## src/rtl/mux16_scan_ctrl.sv

```systemverilog
// mux16_scan_ctrl: steps a 16:1 mux select through all channels, samples each
// after a settle window and hands the assembled word out on valid/ready.
module mux16_scan_ctrl #(
    parameter int SETTLE_CYCLES = 1
) (
    input  logic        clk,
    input  logic        rst_n,
    input  logic        start_i,
    input  logic        cont_i,
    input  logic        mux_out_i,
    input  logic        ready_i,
    output logic [3:0]  sel_o,
    output logic [15:0] data_o,
    output logic        valid_o,
    output logic        busy_o
);
    typedef enum logic [1:0] {S_IDLE, S_SETTLE, S_SAMPLE, S_DONE} state_t;
    localparam logic [3:0] SETTLE_INIT = 4'(SETTLE_CYCLES);
    // With no settle time every channel is sampled on consecutive edges.
    localparam state_t FIRST = (SETTLE_CYCLES == 0) ? S_SAMPLE : S_SETTLE;
    state_t      state_q, state_d;
    logic [3:0]  sel_q, sel_d;
    logic [3:0]  cnt_q, cnt_d;
    logic [15:0] data_q, data_d;
    logic        valid_q, valid_d;
    logic        start_scan;
    always_comb begin
        state_d    = state_q;
        sel_d      = sel_q;
        cnt_d      = cnt_q;
        data_d     = data_q;
        valid_d    = valid_q;
        start_scan = 1'b0;
        case (state_q)
            S_IDLE: start_scan = start_i;
            S_SETTLE: begin
                cnt_d   = cnt_q - 4'd1;
                state_d = (cnt_q <= 4'd1) ? S_SAMPLE : S_SETTLE;
            end
            S_SAMPLE: begin
                data_d[sel_q] = mux_out_i;
                if (sel_q == 4'd15) begin
                    state_d = S_DONE;
                    valid_d = 1'b1;
                end else begin
                    sel_d   = sel_q + 4'd1;
                    cnt_d   = SETTLE_INIT;
                    state_d = FIRST;
                end
            end
            S_DONE: begin
                if (ready_i) begin
                    valid_d    = 1'b0;
                    start_scan = cont_i || start_i;
                    state_d    = S_IDLE;
                    sel_d      = 4'd0;
                end
            end
            default: state_d = S_IDLE;
        endcase
        // Acceptance with restart chains straight into the next scan.
        if (start_scan) begin
            sel_d   = 4'd0;
            data_d  = 16'd0;
            cnt_d   = SETTLE_INIT;
            state_d = FIRST;
        end
    end
    always_ff @(posedge clk or negedge rst_n) begin
        if (!rst_n) begin
            state_q <= S_IDLE;
            sel_q   <= 4'd0;
            cnt_q   <= 4'd0;
            data_q  <= 16'd0;
            valid_q <= 1'b0;
        end else begin
            state_q <= state_d;
            sel_q   <= sel_d;
            cnt_q   <= cnt_d;
            data_q  <= data_d;
            valid_q <= valid_d;
        end
    end
    assign sel_o   = sel_q;
    assign data_o  = data_q;
    assign valid_o = valid_q;
    assign busy_o  = (state_q == S_SETTLE) || (state_q == S_SAMPLE);
endmodule

```

## config.mk

```make
export PLATFORM = ihp-sg13g2
export DESIGN_NAME = mux16_scan_ctrl
export DESIGN_NICKNAME = d
export VERILOG_FILES = /design/src/rtl/mux16_scan_ctrl.sv
export SDC_FILE = /design/constraint.sdc
export NUM_CORES = 1
export LEC_CHECK = 0
export BUFFER_PORTS_ARGS = -buffer_cell sg13g2_buf_4
export CELL_PAD_IN_SITES_DETAIL_PLACEMENT = 0
export CELL_PAD_IN_SITES_GLOBAL_PLACEMENT = 2
export CORE_ASPECT_RATIO = 1.1
export CORE_MARGIN = 25
export CORE_UTILIZATION = 33
export DETAILED_ROUTE_END_ITERATION = 6
export PLACE_DENSITY_LB_ADDON = 0.1
export SYNTH_ARGS = -nofsm -noshare
export SYNTH_HDL_FRONTEND = slang
export SYNTH_SLANG_ARGS = --single-unit
```

## constraint.sdc

```tcl
create_clock -name clk -period 0.9 [get_ports clk]
set_clock_uncertainty 0.05 [all_clocks]
set_input_delay 0.18 -clock clk [delete_from_list [all_inputs] [get_ports clk]]
set_output_delay 0.18 -clock clk [all_outputs]
set_load 0.01 [all_outputs]
```

==> results of run 1 <==
[cells in the mapped netlist]
cell type        number
sg13g2_mux2_1         5
sg13g2_inv_1          6
sg13g2_dfrbpq_1      27
sg13g2_a21o_1         3
sg13g2_buf_16         2
sg13g2_nor3_1         5
sg13g2_nor4_2         1
sg13g2_nand3_1       14
sg13g2_or2_2          2
sg13g2_buf_8          1
sg13g2_buf_2          4
sg13g2_nor2b_2        1
sg13g2_or3_1          1
sg13g2_o21ai_1       22
sg13g2_nor2b_1        8
sg13g2_or2_1          6
sg13g2_a22oi_1        2
sg13g2_buf_1          3
sg13g2_buf_4          2
sg13g2_nand2b_1       9
sg13g2_a21oi_1       21
sg13g2_nand2_1       14
sg13g2_and2_1         2
sg13g2_nand2_2        1
sg13g2_nor2_1         6
sg13g2_nor4_1         4
sg13g2_nand4_1        7
sg13g2_nand3b_1       1
[critical path, cell delays in order (launching register included)]
cell             delay [ns]
sg13g2_dfrbpq_2        0.21
sg13g2_nand2b_1        0.13
sg13g2_buf_4           0.12
sg13g2_nor4_2          0.13
sg13g2_mux2_1          0.19
sg13g2_nor2b_1         0.07
[per-layer routing]
| metal | global-route usage | up-vias | share of wire |
|---|---|---|---|
| Metal5 | 0 | - | 0 |
| Metal3 | 0.0641 | 21 | 0.40 |
| Metal1 | - | 861 | - |
| Metal4 | 0 | 0 | 0.0090 |
| Metal2 | 0.123 | 719 | 0.59 |
[worst min path at each step]
stage / startpoint / to / slack, ns / cells after the start
2_1_floorplan: ready_i / state_q[0]$_DFFE_PN0P_ / 0.20 / 1
3_3_place_gp: data_o[1]$_DFFE_PN0P_ / data_o[1]$_DFFE_PN0P_ / 0.25 / 2
3_5_place_dp: data_o[4]$_DFFE_PN0P_ / data_o[4]$_DFFE_PN0P_ / 0.25 / 2
4_1_cts: rst_n / cnt_q[1]$_DFFE_PN0P_ / 0.14 / 1
5_1_grt: rst_n / cnt_q[1]$_DFFE_PN0P_ / 0.14 / 1
6_report: mux_out_i / data_o[6]$_DFFE_PN0P_ / 0.14 / 3
[sequential cells by signal, indices dropped and copies added, names as in the netlist]
name and cells:
cnt_q 4, data_o 16, sel_o 4, state_q 2
valid_o 1
[kinds of logic after synthesis]
| group | share of synthesized area |
|---|---|
| simple gates | 0.265 |
| compound gates | 0.158 |
| flops | 0.463 |
| buf+inv | 0.0820 |
| mux | 0.0318 |
[layout make-up]
class / count / area [sq um] / area share
multi-input combinational: 135 / 1420 / 0.346
clock buffer: 7 / 87.1 / 0.0213
timing repair buffer: 108 / 1220 / 0.297
sequential: 27 / 1330 / 0.326
inverter: 6 / 32.7 / 0.00798
clock inverter: 1 / 5.44 / 0.00133
[where the power goes]
part,internal (mW),switching [mW]
sequential,1.96,0.176
combinational,1.12,0.951
clock,0.234,0.278
total,3.31,1.40
[through the flow]
stage               worst slack [ns]  cell area [sq um]  total power, mW
global route                  -0.163               4090             5.01
CTS                           -0.112               3990             4.57
detailed placement            -0.193               3680             3.77
finish                        -0.107               4090             4.72
floorplan                    -0.0287               2910             3.19
global placement              -0.167               3680             3.74
[timing repair]
action | CTS | global route
endpoints found under the hold margin | 0 | 0
endpoints found under the setup margin | 28 | 29
gates resized for setup | 31 | 15
setup buffers | 12 | 4
pin swaps | 19 | 8
==> results by group, run 1 <==
Clock tree
  • TritonCTS clock tree: done
  • H-tree Lvls: 2
  • CTS buffer count: 5
  • CTS clock-pin slew for the worst setup and hold paths: ~0.060 ns
  • Post-CTS Hold Fix Bufs: 0
  • Root Driver: sg13g2_buf_4
  • Number of buffers on the longest clock path: 2
  • Number of clock sinks seen by CTS: 27
  • Clock latency reported for the late side of the worst-skew pair: 0.20 ns

Critical path
  • Critical Path Sink: data_o[12]$_DFFE_PN0P_
  • Worst setup path start: state_q[0]$_DFFE_PN0P_
  • Reg-to-reg endpoint: data_o[12]$_DFFE_PN0P_
  • Critical path data required time: 0.94 ns
  • Kind of capture point of the worst setup path: flip-flop
  • Category of the most critical setup path: reg2reg
  • Type of origin of the critical path: flip-flop
  • Data arrival, critical path: between 1 and 1.5 ns
  • CP Max Fanout: 5
  • Worst-case reg-to-reg path depth: 5
  • R2R Path Start: state_q[0]$_DFFE_PN0P_
  • R2R setup slack: -0.11 ns

STA
  • Fraction of the cycle the final worst path needs: 1.12
  • Achievable frequency: slightly below 1000 MHz
  • Post-route worst hold slack: 0.145 ns
  • Worst slew slack as a fraction of its limit: 0.919
  • RSZ-0062 raised after global routing: yes
  • Transition time at the pin with the least slew margin: about 0.20 ns
  • Number of hold-slack violations in the final timing report: 0
  • Min Clock Period, post-route: approximately 1.0 ns
  • Worst path setup slack after routing: -0.107 ns
  • Final total negative setup slack: -1.75 ns
  • Final setup violation count: 28
  • Max-fanout violation count: 0
  • Slew Viols, Final: 0

Logic synthesis
  • Sequential share of the synthesized area: 0.463
  • Unique masters post-synth: 28
  • Share of the synthesized area in the top cell type: 0.463
  • Syn avg cell area: 15.9 sq um
  • Top cell type by total area after synthesis: sg13g2_dfrbpq_1
  • Synthesized area: 0.00285 sq mm
  • Number of instances in the synthesized netlist: 180
  • Synth Net Count: 186
  • Ranking of synthesized cells by area: sg13g2_dfrbpq_1, sg13g2_o21ai_1, sg13g2_a21oi_1
  • Flip-flop and latch count after synthesis: 27
  • Count of yosys warnings during synthesis: 1

Power and ir drop
  • Peak ir drop on the vdd network: 9700 uV
  • Leakage power figure: 285 nW
  • Total power density per cell area: ~1200 mW/mm^2

Routing
  • Metal2 WL: 3.96 mm
  • Count of nets left with antenna violations after detail routing: 0
  • Routed WL per cell: 23.5 um
  • Post-detailed-routing wire length: 6.68 mm
  • DR vias/cell: 5.64
  • DR pass1 iterations: 4
  • Remaining routing DRC violations: 0
  • Number of DRC violations after detailed-routing iteration 0: 140
  • Routed length on Metal4: 60 um
  • Total vias in the final route: 1601
  • Routed length on Metal3: 2.66 mm

Cells and area
  • Layout cell share with drive strength beyond 1: 0.345
  • Final core utilization: 0.493
  • Number of non-filler instances in the completed layout: about 280
  • Ant. Diodes: 0
  • Final-stage net count: 289
  • Most frequent standard cell in the layout excluding fill and tap cells: sg13g2_buf_1
  • FILL cells: approximately 520
  • Signed area change from the synthesized netlist to the final layout: 43.4%
  • Commonest cells after routing, fill and taps aside: sg13g2_buf_1, sg13g2_buf_4, sg13g2_o21ai_1

Run status
  • Violated checks: negative setup slack
  • Run status: finished, violations left

Die
  • Die width: 139 um
  • Area of the core region: 0.00830 sq mm
  • Well-tap cell count: 0
  • Number of primary I/O pins: 28
  • Initial Utilization: 0.344
  • Area of the die: 0.0205 sq mm
  • Number of core rows: 25
  • Vertical die dimension: 148 um

Global routing
  • Initial antenna violation count: 0
  • Total grt overflow: 0
  • Overall track demand over capacity in global routing: 0.0449
  • Largest net degree at the start of global routing: 9
  • Wire length of the first global-routing pass: 10.7 mm
  • Via count of the first global-routing pass: 1661

Placed design
  • Input/output buffers: 27
  • Weighted congestion at the end of routability-driven global placement: 0.494
  • # placed instances: roughly 260
  • Estimated wirelength of the detail-placed design: 5.19 mm

Min path
  • Tightest Hold Check Type: in2reg

Run
  • # Max-Cap Violations: 0
Note: power is estimated with default switching activity, not from simulation.
==> run 2: changes to the inputs <==
--- a/config.mk
+++ b/config.mk
@@ -12,7 +12,7 @@
 export CORE_MARGIN = 25
 export CORE_UTILIZATION = 33
 export DETAILED_ROUTE_END_ITERATION = 6
-export PLACE_DENSITY_LB_ADDON = 0.1
+export PLACE_DENSITY = 0.82
 export SYNTH_ARGS = -nofsm -noshare
 export SYNTH_HDL_FRONTEND = slang
 export SYNTH_SLANG_ARGS = --single-unit
==> run 2 against run 1 <==
First-iteration DRC count is 55% lower; the run still ends with negative setup slack unresolved; non-clock buffer count is 10 higher; cell count is 3.5% higher; core utilization is 0.90 points higher; largest power group is now combinational logic.
==> results by group, run 2 (synthesized netlist as in run 1, its figures left out) <==
Cells and area
  • FILL cells: 526 (was 522)
  • Footprint of the flip-flops and latches: 0.00133 sq mm (unchanged)
  • Layout cell share with drive strength beyond 1: 0.296 (was 0.345)
  • Max reg flops: 16 (unchanged)
  • Signed area change from the synthesized netlist to the final layout: 46.0% (was 43.4%)
  • Ant. Diodes: 0 (unchanged)
  • Final-stage net count: 299 (was 289)
  • Commonest cells after routing, fill and taps aside: sg13g2_buf_1, sg13g2_buf_4, sg13g2_o21ai_1 (unchanged)
  • Area used by multi-input combinational logic: 0.00139 sq mm (was 0.00142 sq mm)
  • Most frequent standard cell in the layout excluding fill and tap cells: sg13g2_buf_1 (unchanged)

Critical path
  • Slowest stage delay, CP: 0.22 ns (was 0.21 ns)
  • R2R setup slack: -0.14 ns (was -0.11 ns)
  • Data arrival, critical path: 1.07 ns (was 1.05 ns)
  • Type of origin of the critical path: flip-flop (unchanged)
  • Reg-to-reg endpoint: state_q[0]$_DFFE_PN0P_ (was data_o[12]$_DFFE_PN0P_)
  • Critical path cell sequence: buf_8, buf_8, nor4_2, buf_2, o21ai_1, o21ai_1, a21oi_1 (was nand2b_1, buf_4, nor4_2, mux2_1, nor2b_1)
  • Critical path data required time: 0.93 ns (was 0.94 ns)
  • Kind of capture point of the worst setup path: flip-flop (unchanged)
  • Worst path slowest cell: sg13g2_dfrbpq_2 (unchanged)
  • CP Max Fanout: 6 (was 5)
  • R2R Path Start: state_q[1]$_DFFE_PN0P_ (was state_q[0]$_DFFE_PN0P_)
  • Category of the most critical setup path: reg2reg (unchanged)
  • Worst-case reg-to-reg path depth: 7 (was 5)

Routing
  • DR vias/cell: 5.55 (was 5.64)
  • Count of nets left with antenna violations after detail routing: 0 (unchanged)
  • DR pass1 iterations: 4 (unchanged)
  • Number of DRC violations after detailed-routing iteration 0: 63 (was 140)
  • Routed length on Metal3: 2.82 mm (was 2.66 mm)
  • Total vias in the final route: 1632 (was 1601)
  • Routed WL per cell: 22.6 um (was 23.5 um)
  • Routed length on Metal4: 178 um (was 60 um)
  • Remaining routing DRC violations: 0 (unchanged)
  • Metal2 WL: 3.64 mm (was 3.96 mm)
  • Post-detailed-routing wire length: 6.64 mm (was 6.68 mm)

Global routing
  • Via count of the first global-routing pass: 1670 (was 1661)
  • Overall track demand over capacity in global routing: 0.0437 (was 0.0449)
  • Wire length of the first global-routing pass: 10.2 mm (was 10.7 mm)
  • Initial antenna violation count: 0 (unchanged)
  • Total grt overflow: 0 (unchanged)
  • Largest net degree at the start of global routing: 9 (unchanged)

Run
  • # Max-Cap Violations: 0 (unchanged)

Power and ir drop
  • Portion of total power attributed to the clock network: 0.103 (was 0.109)
  • Peak ir drop on the vdd network: 12400 uV (was 9700 uV)
  • Power spent charging and discharging nets: 1.42 mW (was 1.40 mW)
  • Power share of the sequential group: 0.443 (was 0.452)
  • Total power density per cell area: 1150 mW/mm^2 (about the same)
  • Portion of total power attributed to combinational logic: 0.455 (was 0.439)
  • Internal cell power: 3.38 mW (was 3.31 mW)
  • Leakage power figure: 281 nW (was 285 nW)
  • Switching fraction of total power: 0.296 (was 0.298)

Clock tree
  • Number of clock sinks seen by CTS: 27 (unchanged)
  • Root Driver: sg13g2_buf_4 (unchanged)
  • TritonCTS clock tree: done (unchanged)
  • CTS buffer count: 5 (unchanged)
  • H-tree Lvls: 2 (unchanged)
  • Clock latency reported for the late side of the worst-skew pair: 0.20 ns (about the same)
  • CTS clock-pin slew for the worst setup and hold paths: 0.05 ns (was 0.06 ns)
  • Post-CTS Hold Fix Bufs: 0 (unchanged)
  • Number of buffers on the longest clock path: 2 (unchanged)

STA
  • RSZ-0062 raised after global routing: yes (unchanged)
  • Fraction of the cycle the final worst path needs: 1.16 (was 1.12)
  • Slew Viols, Final: 0 (unchanged)
  • Worst slew slack as a fraction of its limit: 0.929 (was 0.919)
  • Final setup violation count: 28 (unchanged)
  • Worst path setup slack after routing: -0.143 ns (was -0.107 ns)
  • Number of hold-slack violations in the final timing report: 0 (unchanged)
  • Final total negative setup slack: -2.63 ns (was -1.75 ns)
  • Achievable frequency: 959 MHz (was 993 MHz)
  • Transition time at the pin with the least slew margin: 0.177 ns (was 0.202 ns)
  • Min Clock Period, post-route: 1.04 ns (was 1.01 ns)
  • Max-fanout violation count: 0 (unchanged)

Min path
  • Hold path cells: 3 (unchanged)
  • Capture endpoint of the worst hold path: data_o[13]$_DFFE_PN0P_ (was data_o[6]$_DFFE_PN0P_)
  • Start point of the worst min-delay path: mux_out_i (unchanged)
  • Tightest Hold Check Type: in2reg (unchanged)

Placed design
  • Estimated wirelength of the detail-placed design: 5.12 mm (was 5.19 mm)
  • Weighted congestion at the end of routability-driven global placement: 0.503 (was 0.494)
  • Placement-stage worst setup slack: -0.160 ns (was -0.193 ns)
  • Input/output buffers: 27 (unchanged)

Run status
  • Run status: finished, violations left (unchanged)
  • Violated checks: negative setup slack (unchanged)

Die
  • Vertical die dimension: 148 um (unchanged)
  • Initial Utilization: 0.344 (unchanged)
  • Number of core rows: 25 (unchanged)
  • Area of the die: 0.0205 sq mm (unchanged)
  • Area of the core region: 0.00830 sq mm (unchanged)
  • Number of primary I/O pins: 28 (unchanged)
  • Die width: 139 um (unchanged)
  • Well-tap cell count: 0 (unchanged)
==> run 2: cell types whose count changed in the layout (fill, tap and decap cells not counted), sizes merged <==
cell | before | now
buf | 115 | 125
==> run 2: through the flow <==
stage	instance area (sq um)	hold slack, ns	power [mW]	utilization	std cells
6_report	4170	0.144	4.80	0.502	294
5_1_grt	4170	0.137	5.07	0.502	294
4_1_cts	4080	0.140	4.68	0.492	293
3_5_place_dp	3750	0.243	3.88	0.452	270
3_3_place_gp	3750	0.245	3.84	0.452	270
2_1_floorplan	2910	0.202	3.19	-	180
==> run 2: routing by layer <==
metal,up-vias,track usage,part of all wire
Metal4,0,0,0.027
Metal5,-,0,0
Metal2,725,0.109,0.55
Metal3,22,0.0705,0.43
Metal1,885,-,-
==> run 2: how the worst max path moves through the flow <==
stage                           startpoint                      to  slack, ns  depth (start not counted)
floorplan             sel_o[2]$_DFFE_PN0P_    sel_o[0]$_DFFE_PN0P_      -0.03                          5
global placement    state_q[1]$_DFFE_PN0P_  data_o[12]$_DFFE_PN0P_      -0.14                          5
detailed placement  state_q[1]$_DFFE_PN0P_   data_o[5]$_DFFE_PN0P_      -0.16                          7
CTS                 state_q[1]$_DFFE_PN0P_                  busy_o      -0.14                          5
global route        state_q[1]$_DFFE_PN0P_    sel_o[0]$_DFFE_PN0P_      -0.19                          6
finish              state_q[1]$_DFFE_PN0P_  state_q[0]$_DFFE_PN0P_      -0.14                          7
==> run 2: final cells by class <==
| type | instances | area share |
|---|---|---|
| multi-input cells | 135 | 0.334 |
| flip-flops and latches | 27 | 0.320 |
| repair buffers | 118 | 0.316 |
| clock buffers | 7 | 0.0209 |
| inverters | 6 | 0.00784 |
| clock inverters | 1 | 0.00131 |
==> run 2: repair_timing <==
action / CTS / global route
setup endpoints to repair: 29 / 31
cloned: 0 / 0
hold endpoints to repair: 0 / 0
setup buffers: 16 / 1
pin swaps: 7 / 3
gates resized for setup: 21 / 12
==> run 2: worst max-delay path: cells and delay by family, from the launching register on <==
family                 cells  cell delay (ns)
AO/OA/AOI/OAI              3             0.22
flip-flops                 1             0.22
AND/OR/NAND/NOR            1             0.16
buffers and inverters      3             0.28
==> run 2: power by group through the flow <==
stage	clock (mW)	combinational, mW	sequential [mW]
after floorplan	0	1.05	2.14
after global placement	0	1.72	2.12
after detailed placement	0	1.75	2.13
after CTS	0.512	2.05	2.11
after global routing	0.552	2.38	2.14
final	0.494	2.18	2.12
==> run 3: changes to the inputs <==
--- a/config.mk
+++ b/config.mk
@@ -12,7 +12,9 @@
 export CORE_MARGIN = 25
 export CORE_UTILIZATION = 33
 export DETAILED_ROUTE_END_ITERATION = 6
-export PLACE_DENSITY = 0.82
+export HOLD_SLACK_MARGIN = 0.12
+export PLACE_DENSITY_LB_ADDON = 0.15
+export RECOVER_POWER = 100
 export SYNTH_ARGS = -nofsm -noshare
 export SYNTH_HDL_FRONTEND = slang
 export SYNTH_SLANG_ARGS = --single-unit
==> run 3 against run 2 <==
The flow still finishes with violations (negative setup slack); first-iteration DRC count up 130%; design area is 1.5% higher; register-to-register slack improved by 0.03 ns; sequential power is essentially flat; sequential cell count unchanged; non-clock buffer count increased by 4; die area did not move; combinational power grew 8%; critical path depth down 2; via count increased by 3.8%; core utilization is 0.74 points higher; global-route usage up 0.53 points; largest power group unchanged.
==> results by group, run 3 (synthesized netlist as in run 1, its figures left out) <==
Run status
  • Run status: finished, violations left (unchanged)
  • Violated checks: negative setup slack (unchanged)

Cells and area
  • Most frequent standard cell in the layout excluding fill and tap cells: sg13g2_buf_1 (unchanged)
  • Layout cell share with drive strength beyond 1: 0.313 (was 0.296)
  • Final instance area: 0.00423 sq mm (was 0.00417 sq mm)
  • Signed area change from the synthesized netlist to the final layout: 48.2% (was 46.0%)
  • Max reg flops: 16 (unchanged)
  • Number of non-filler instances in the completed layout: 297 (was 294)
  • Commonest cells after routing, fill and taps aside: sg13g2_buf_1, sg13g2_o21ai_1, sg13g2_dfrbpq_1 (was sg13g2_buf_1, sg13g2_buf_4, sg13g2_o21ai_1)
  • Final-stage net count: 303 (was 299)
  • Ant. Diodes: 0 (unchanged)

STA
  • Worst slew slack as a fraction of its limit: 0.908 (was 0.929)
  • Fraction of the cycle the final worst path needs: 1.15 (was 1.16)
  • Max-fanout violation count: 0 (unchanged)
  • Transition time at the pin with the least slew margin: 0.231 ns (was 0.177 ns)
  • Achievable frequency: 968 MHz (was 959 MHz)
  • Min Clock Period, post-route: 1.03 ns (was 1.04 ns)
  • Number of hold-slack violations in the final timing report: 0 (unchanged)
  • Slew Viols, Final: 0 (unchanged)
  • Final setup violation count: 28 (unchanged)
  • Worst path setup slack after routing: -0.133 ns (was -0.143 ns)
  • RSZ-0062 raised after global routing: yes (unchanged)

Placed design
  • Post-DP Area: 0.00368 sq mm (was 0.00375 sq mm)
  • # placed instances: 267 (was 270)
  • Weighted congestion at the end of routability-driven global placement: 0.497 (was 0.503)
  • Input/output buffers: 27 (unchanged)
  • Estimated wirelength of the detail-placed design: 5.34 mm (was 5.12 mm)

Critical path
  • Worst path slowest cell: sg13g2_dfrbpq_2 (unchanged)
  • Kind of capture point of the worst setup path: output port (was flip-flop)
  • Data arrival, critical path: 0.80 ns (was 1.07 ns)
  • R2R Path Start: state_q[1]$_DFFE_PN0P_ (unchanged)
  • CP Max Fanout: 5 (was 6)
  • Slowest stage delay, CP: 0.22 ns (about the same)
  • Critical path cell sequence: buf_8, buf_8, nand2b_1, nand2_2, buf_8 (was buf_8, buf_8, nor4_2, buf_2, o21ai_1, o21ai_1, a21oi_1)
  • Category of the most critical setup path: reg2out (was reg2reg)
  • Cell type with the highest occurrence count on the critical path: sg13g2_buf_8
  • Critical Path Sink: busy_o (was state_q[0]$_DFFE_PN0P_)
  • Critical path data required time: 0.67 ns (was 0.93 ns)
  • Reg-to-reg endpoint: cnt_q[2]$_DFFE_PN0P_ (was state_q[0]$_DFFE_PN0P_)
  • Worst setup path start: state_q[1]$_DFFE_PN0P_ (unchanged)
  • Worst-case reg-to-reg path depth: 6 (was 7)
  • R2R setup slack: -0.11 ns (was -0.14 ns)
  • Type of origin of the critical path: flip-flop (unchanged)

Routing
  • Routed WL per cell: 24.0 um (was 22.6 um)
  • DR vias/cell: 5.70 (was 5.55)
  • Remaining routing DRC violations: 0 (unchanged)
  • Post-detailed-routing wire length: 7.14 mm (was 6.64 mm)
  • DR pass1 iterations: 4 (unchanged)
  • Total vias in the final route: 1694 (was 1632)
  • Count of nets left with antenna violations after detail routing: 0 (unchanged)
  • Number of DRC violations after detailed-routing iteration 0: 146 (was 63)

Die
  • Area of the core region: 0.00830 sq mm (unchanged)
  • Number of primary I/O pins: 28 (unchanged)
  • Area of the die: 0.0205 sq mm (unchanged)
  • Vertical die dimension: 148 um (unchanged)
  • Well-tap cell count: 0 (unchanged)
  • Number of core rows: 25 (unchanged)
  • Initial Utilization: 0.344 (unchanged)
  • Die width: 139 um (unchanged)

Global routing
  • Wire length of the first global-routing pass: 11.3 mm (was 10.2 mm)
  • Largest net degree at the start of global routing: 9 (unchanged)
  • Via count of the first global-routing pass: 1729 (was 1670)
  • Initial antenna violation count: 0 (unchanged)
  • Overall track demand over capacity in global routing: 0.0490 (was 0.0437)
  • Total grt overflow: 0 (unchanged)

Power and ir drop
  • Peak ir drop on the vdd network: 13000 uV (was 12400 uV)
  • Internal cell power: 3.46 mW (was 3.38 mW)
  • Power spent charging and discharging nets: 1.52 mW (was 1.42 mW)
  • Power share of the sequential group: 0.427 (was 0.443)
  • Portion of total power attributed to the clock network: 0.099 (was 0.103)
  • Total power density per cell area: 1180 mW/mm^2 (was 1150 mW/mm^2)
  • Leakage power figure: 276 nW (was 281 nW)
  • Switching fraction of total power: 0.305 (was 0.296)
  • Portion of total power attributed to combinational logic: 0.474 (was 0.455)

Clock tree
  • Root Driver: sg13g2_buf_4 (unchanged)
  • TritonCTS clock tree: done (unchanged)
  • H-tree Lvls: 2 (unchanged)
  • CTS clock-pin slew for the worst setup and hold paths: 0.05 ns (about the same)
  • Number of buffers on the longest clock path: 2 (unchanged)
  • Clock latency reported for the late side of the worst-skew pair: 0.20 ns (about the same)
  • Post-CTS Hold Fix Bufs: 0 (unchanged)
  • Number of clock sinks seen by CTS: 27 (unchanged)
  • CTS buffer count: 5 (unchanged)

Run
  • # Max-Cap Violations: 0 (unchanged)

Min path
  • Start point of the worst min-delay path: mux_out_i (unchanged)
  • Tightest Hold Check Type: in2reg (unchanged)
-- run 3: cell count changes in the layout (fill, tap and decap cells not counted), sizes merged --
cell and change:
buf -3, dlygate4sd1 +6
-- run 3: worst min path at each step --
stage                                        end  slack [ns]  depth (start not counted)
after floorplan           state_q[0]$_DFFE_PN0P_        0.20                          1
after global placement     data_o[4]$_DFFE_PN0P_        0.24                          2
after detailed placement   data_o[2]$_DFFE_PN0P_        0.25                          2
after CTS                  data_o[5]$_DFFE_PN0P_        0.13                          3
after global routing       data_o[5]$_DFFE_PN0P_        0.14                          3
final                      data_o[5]$_DFFE_PN0P_        0.13                          3
-- run 3: power groups by stage --
stage	sequential (mW)	clock, mW	combinational [mW]
3_3_place_gp	2.13	0	1.61
3_5_place_dp	2.14	0	1.64
2_1_floorplan	2.14	0	1.05
6_report	2.12	0.493	2.36
4_1_cts	2.14	0.507	2.15
5_1_grt	2.15	0.551	2.58
-- run 3: cell type report --
type / count / area [sq um]
fillers: 516 / 4070
clock buffers: 6 / 79.8
inverters: 6 / 34.5
flip-flops and latches: 27 / 1330
clock inverters: 1 / 5.44
multi-input cells: 135 / 1500
repair buffers: 122 / 1280
-- run 3: what timing repair did --
item | in CTS | in global routing
gates resized for setup | 46 | 16
endpoints found under the hold margin | 0 | 0
setup buffers | 17 | 12
setup endpoints to repair | 29 | 31
pin swaps | 16 | 17
-- run 3: critical path, delay by kind of cell, from the launching register on --
family                 cells  cell delay, ns
DFF                        1            0.22
buffers and inverters      3            0.23
and+or+nand+nor            2            0.16
-- run 3: layer usage --
metal	global-route usage	wire, um
Metal2	0.134	4220
Metal3	0.0687	2780
Metal4	0.00112	137
Metal5	0	0
-- run 3: per-stage QoR --
stage          setup TNS [ns]  hold slack [ns]  worst slack [ns]  power [mW]  utilization
6_report                -2.26            0.134            -0.133        4.98        0.510
5_1_grt                 -3.87            0.137            -0.175        5.27        0.510
4_1_cts                 -1.81            0.128            -0.126        4.80        0.504
3_5_place_dp            -3.70            0.255            -0.188        3.78        0.443
3_3_place_gp            -3.35            0.245            -0.190        3.74        0.443
2_1_floorplan          -0.109            0.202           -0.0287        3.19            -
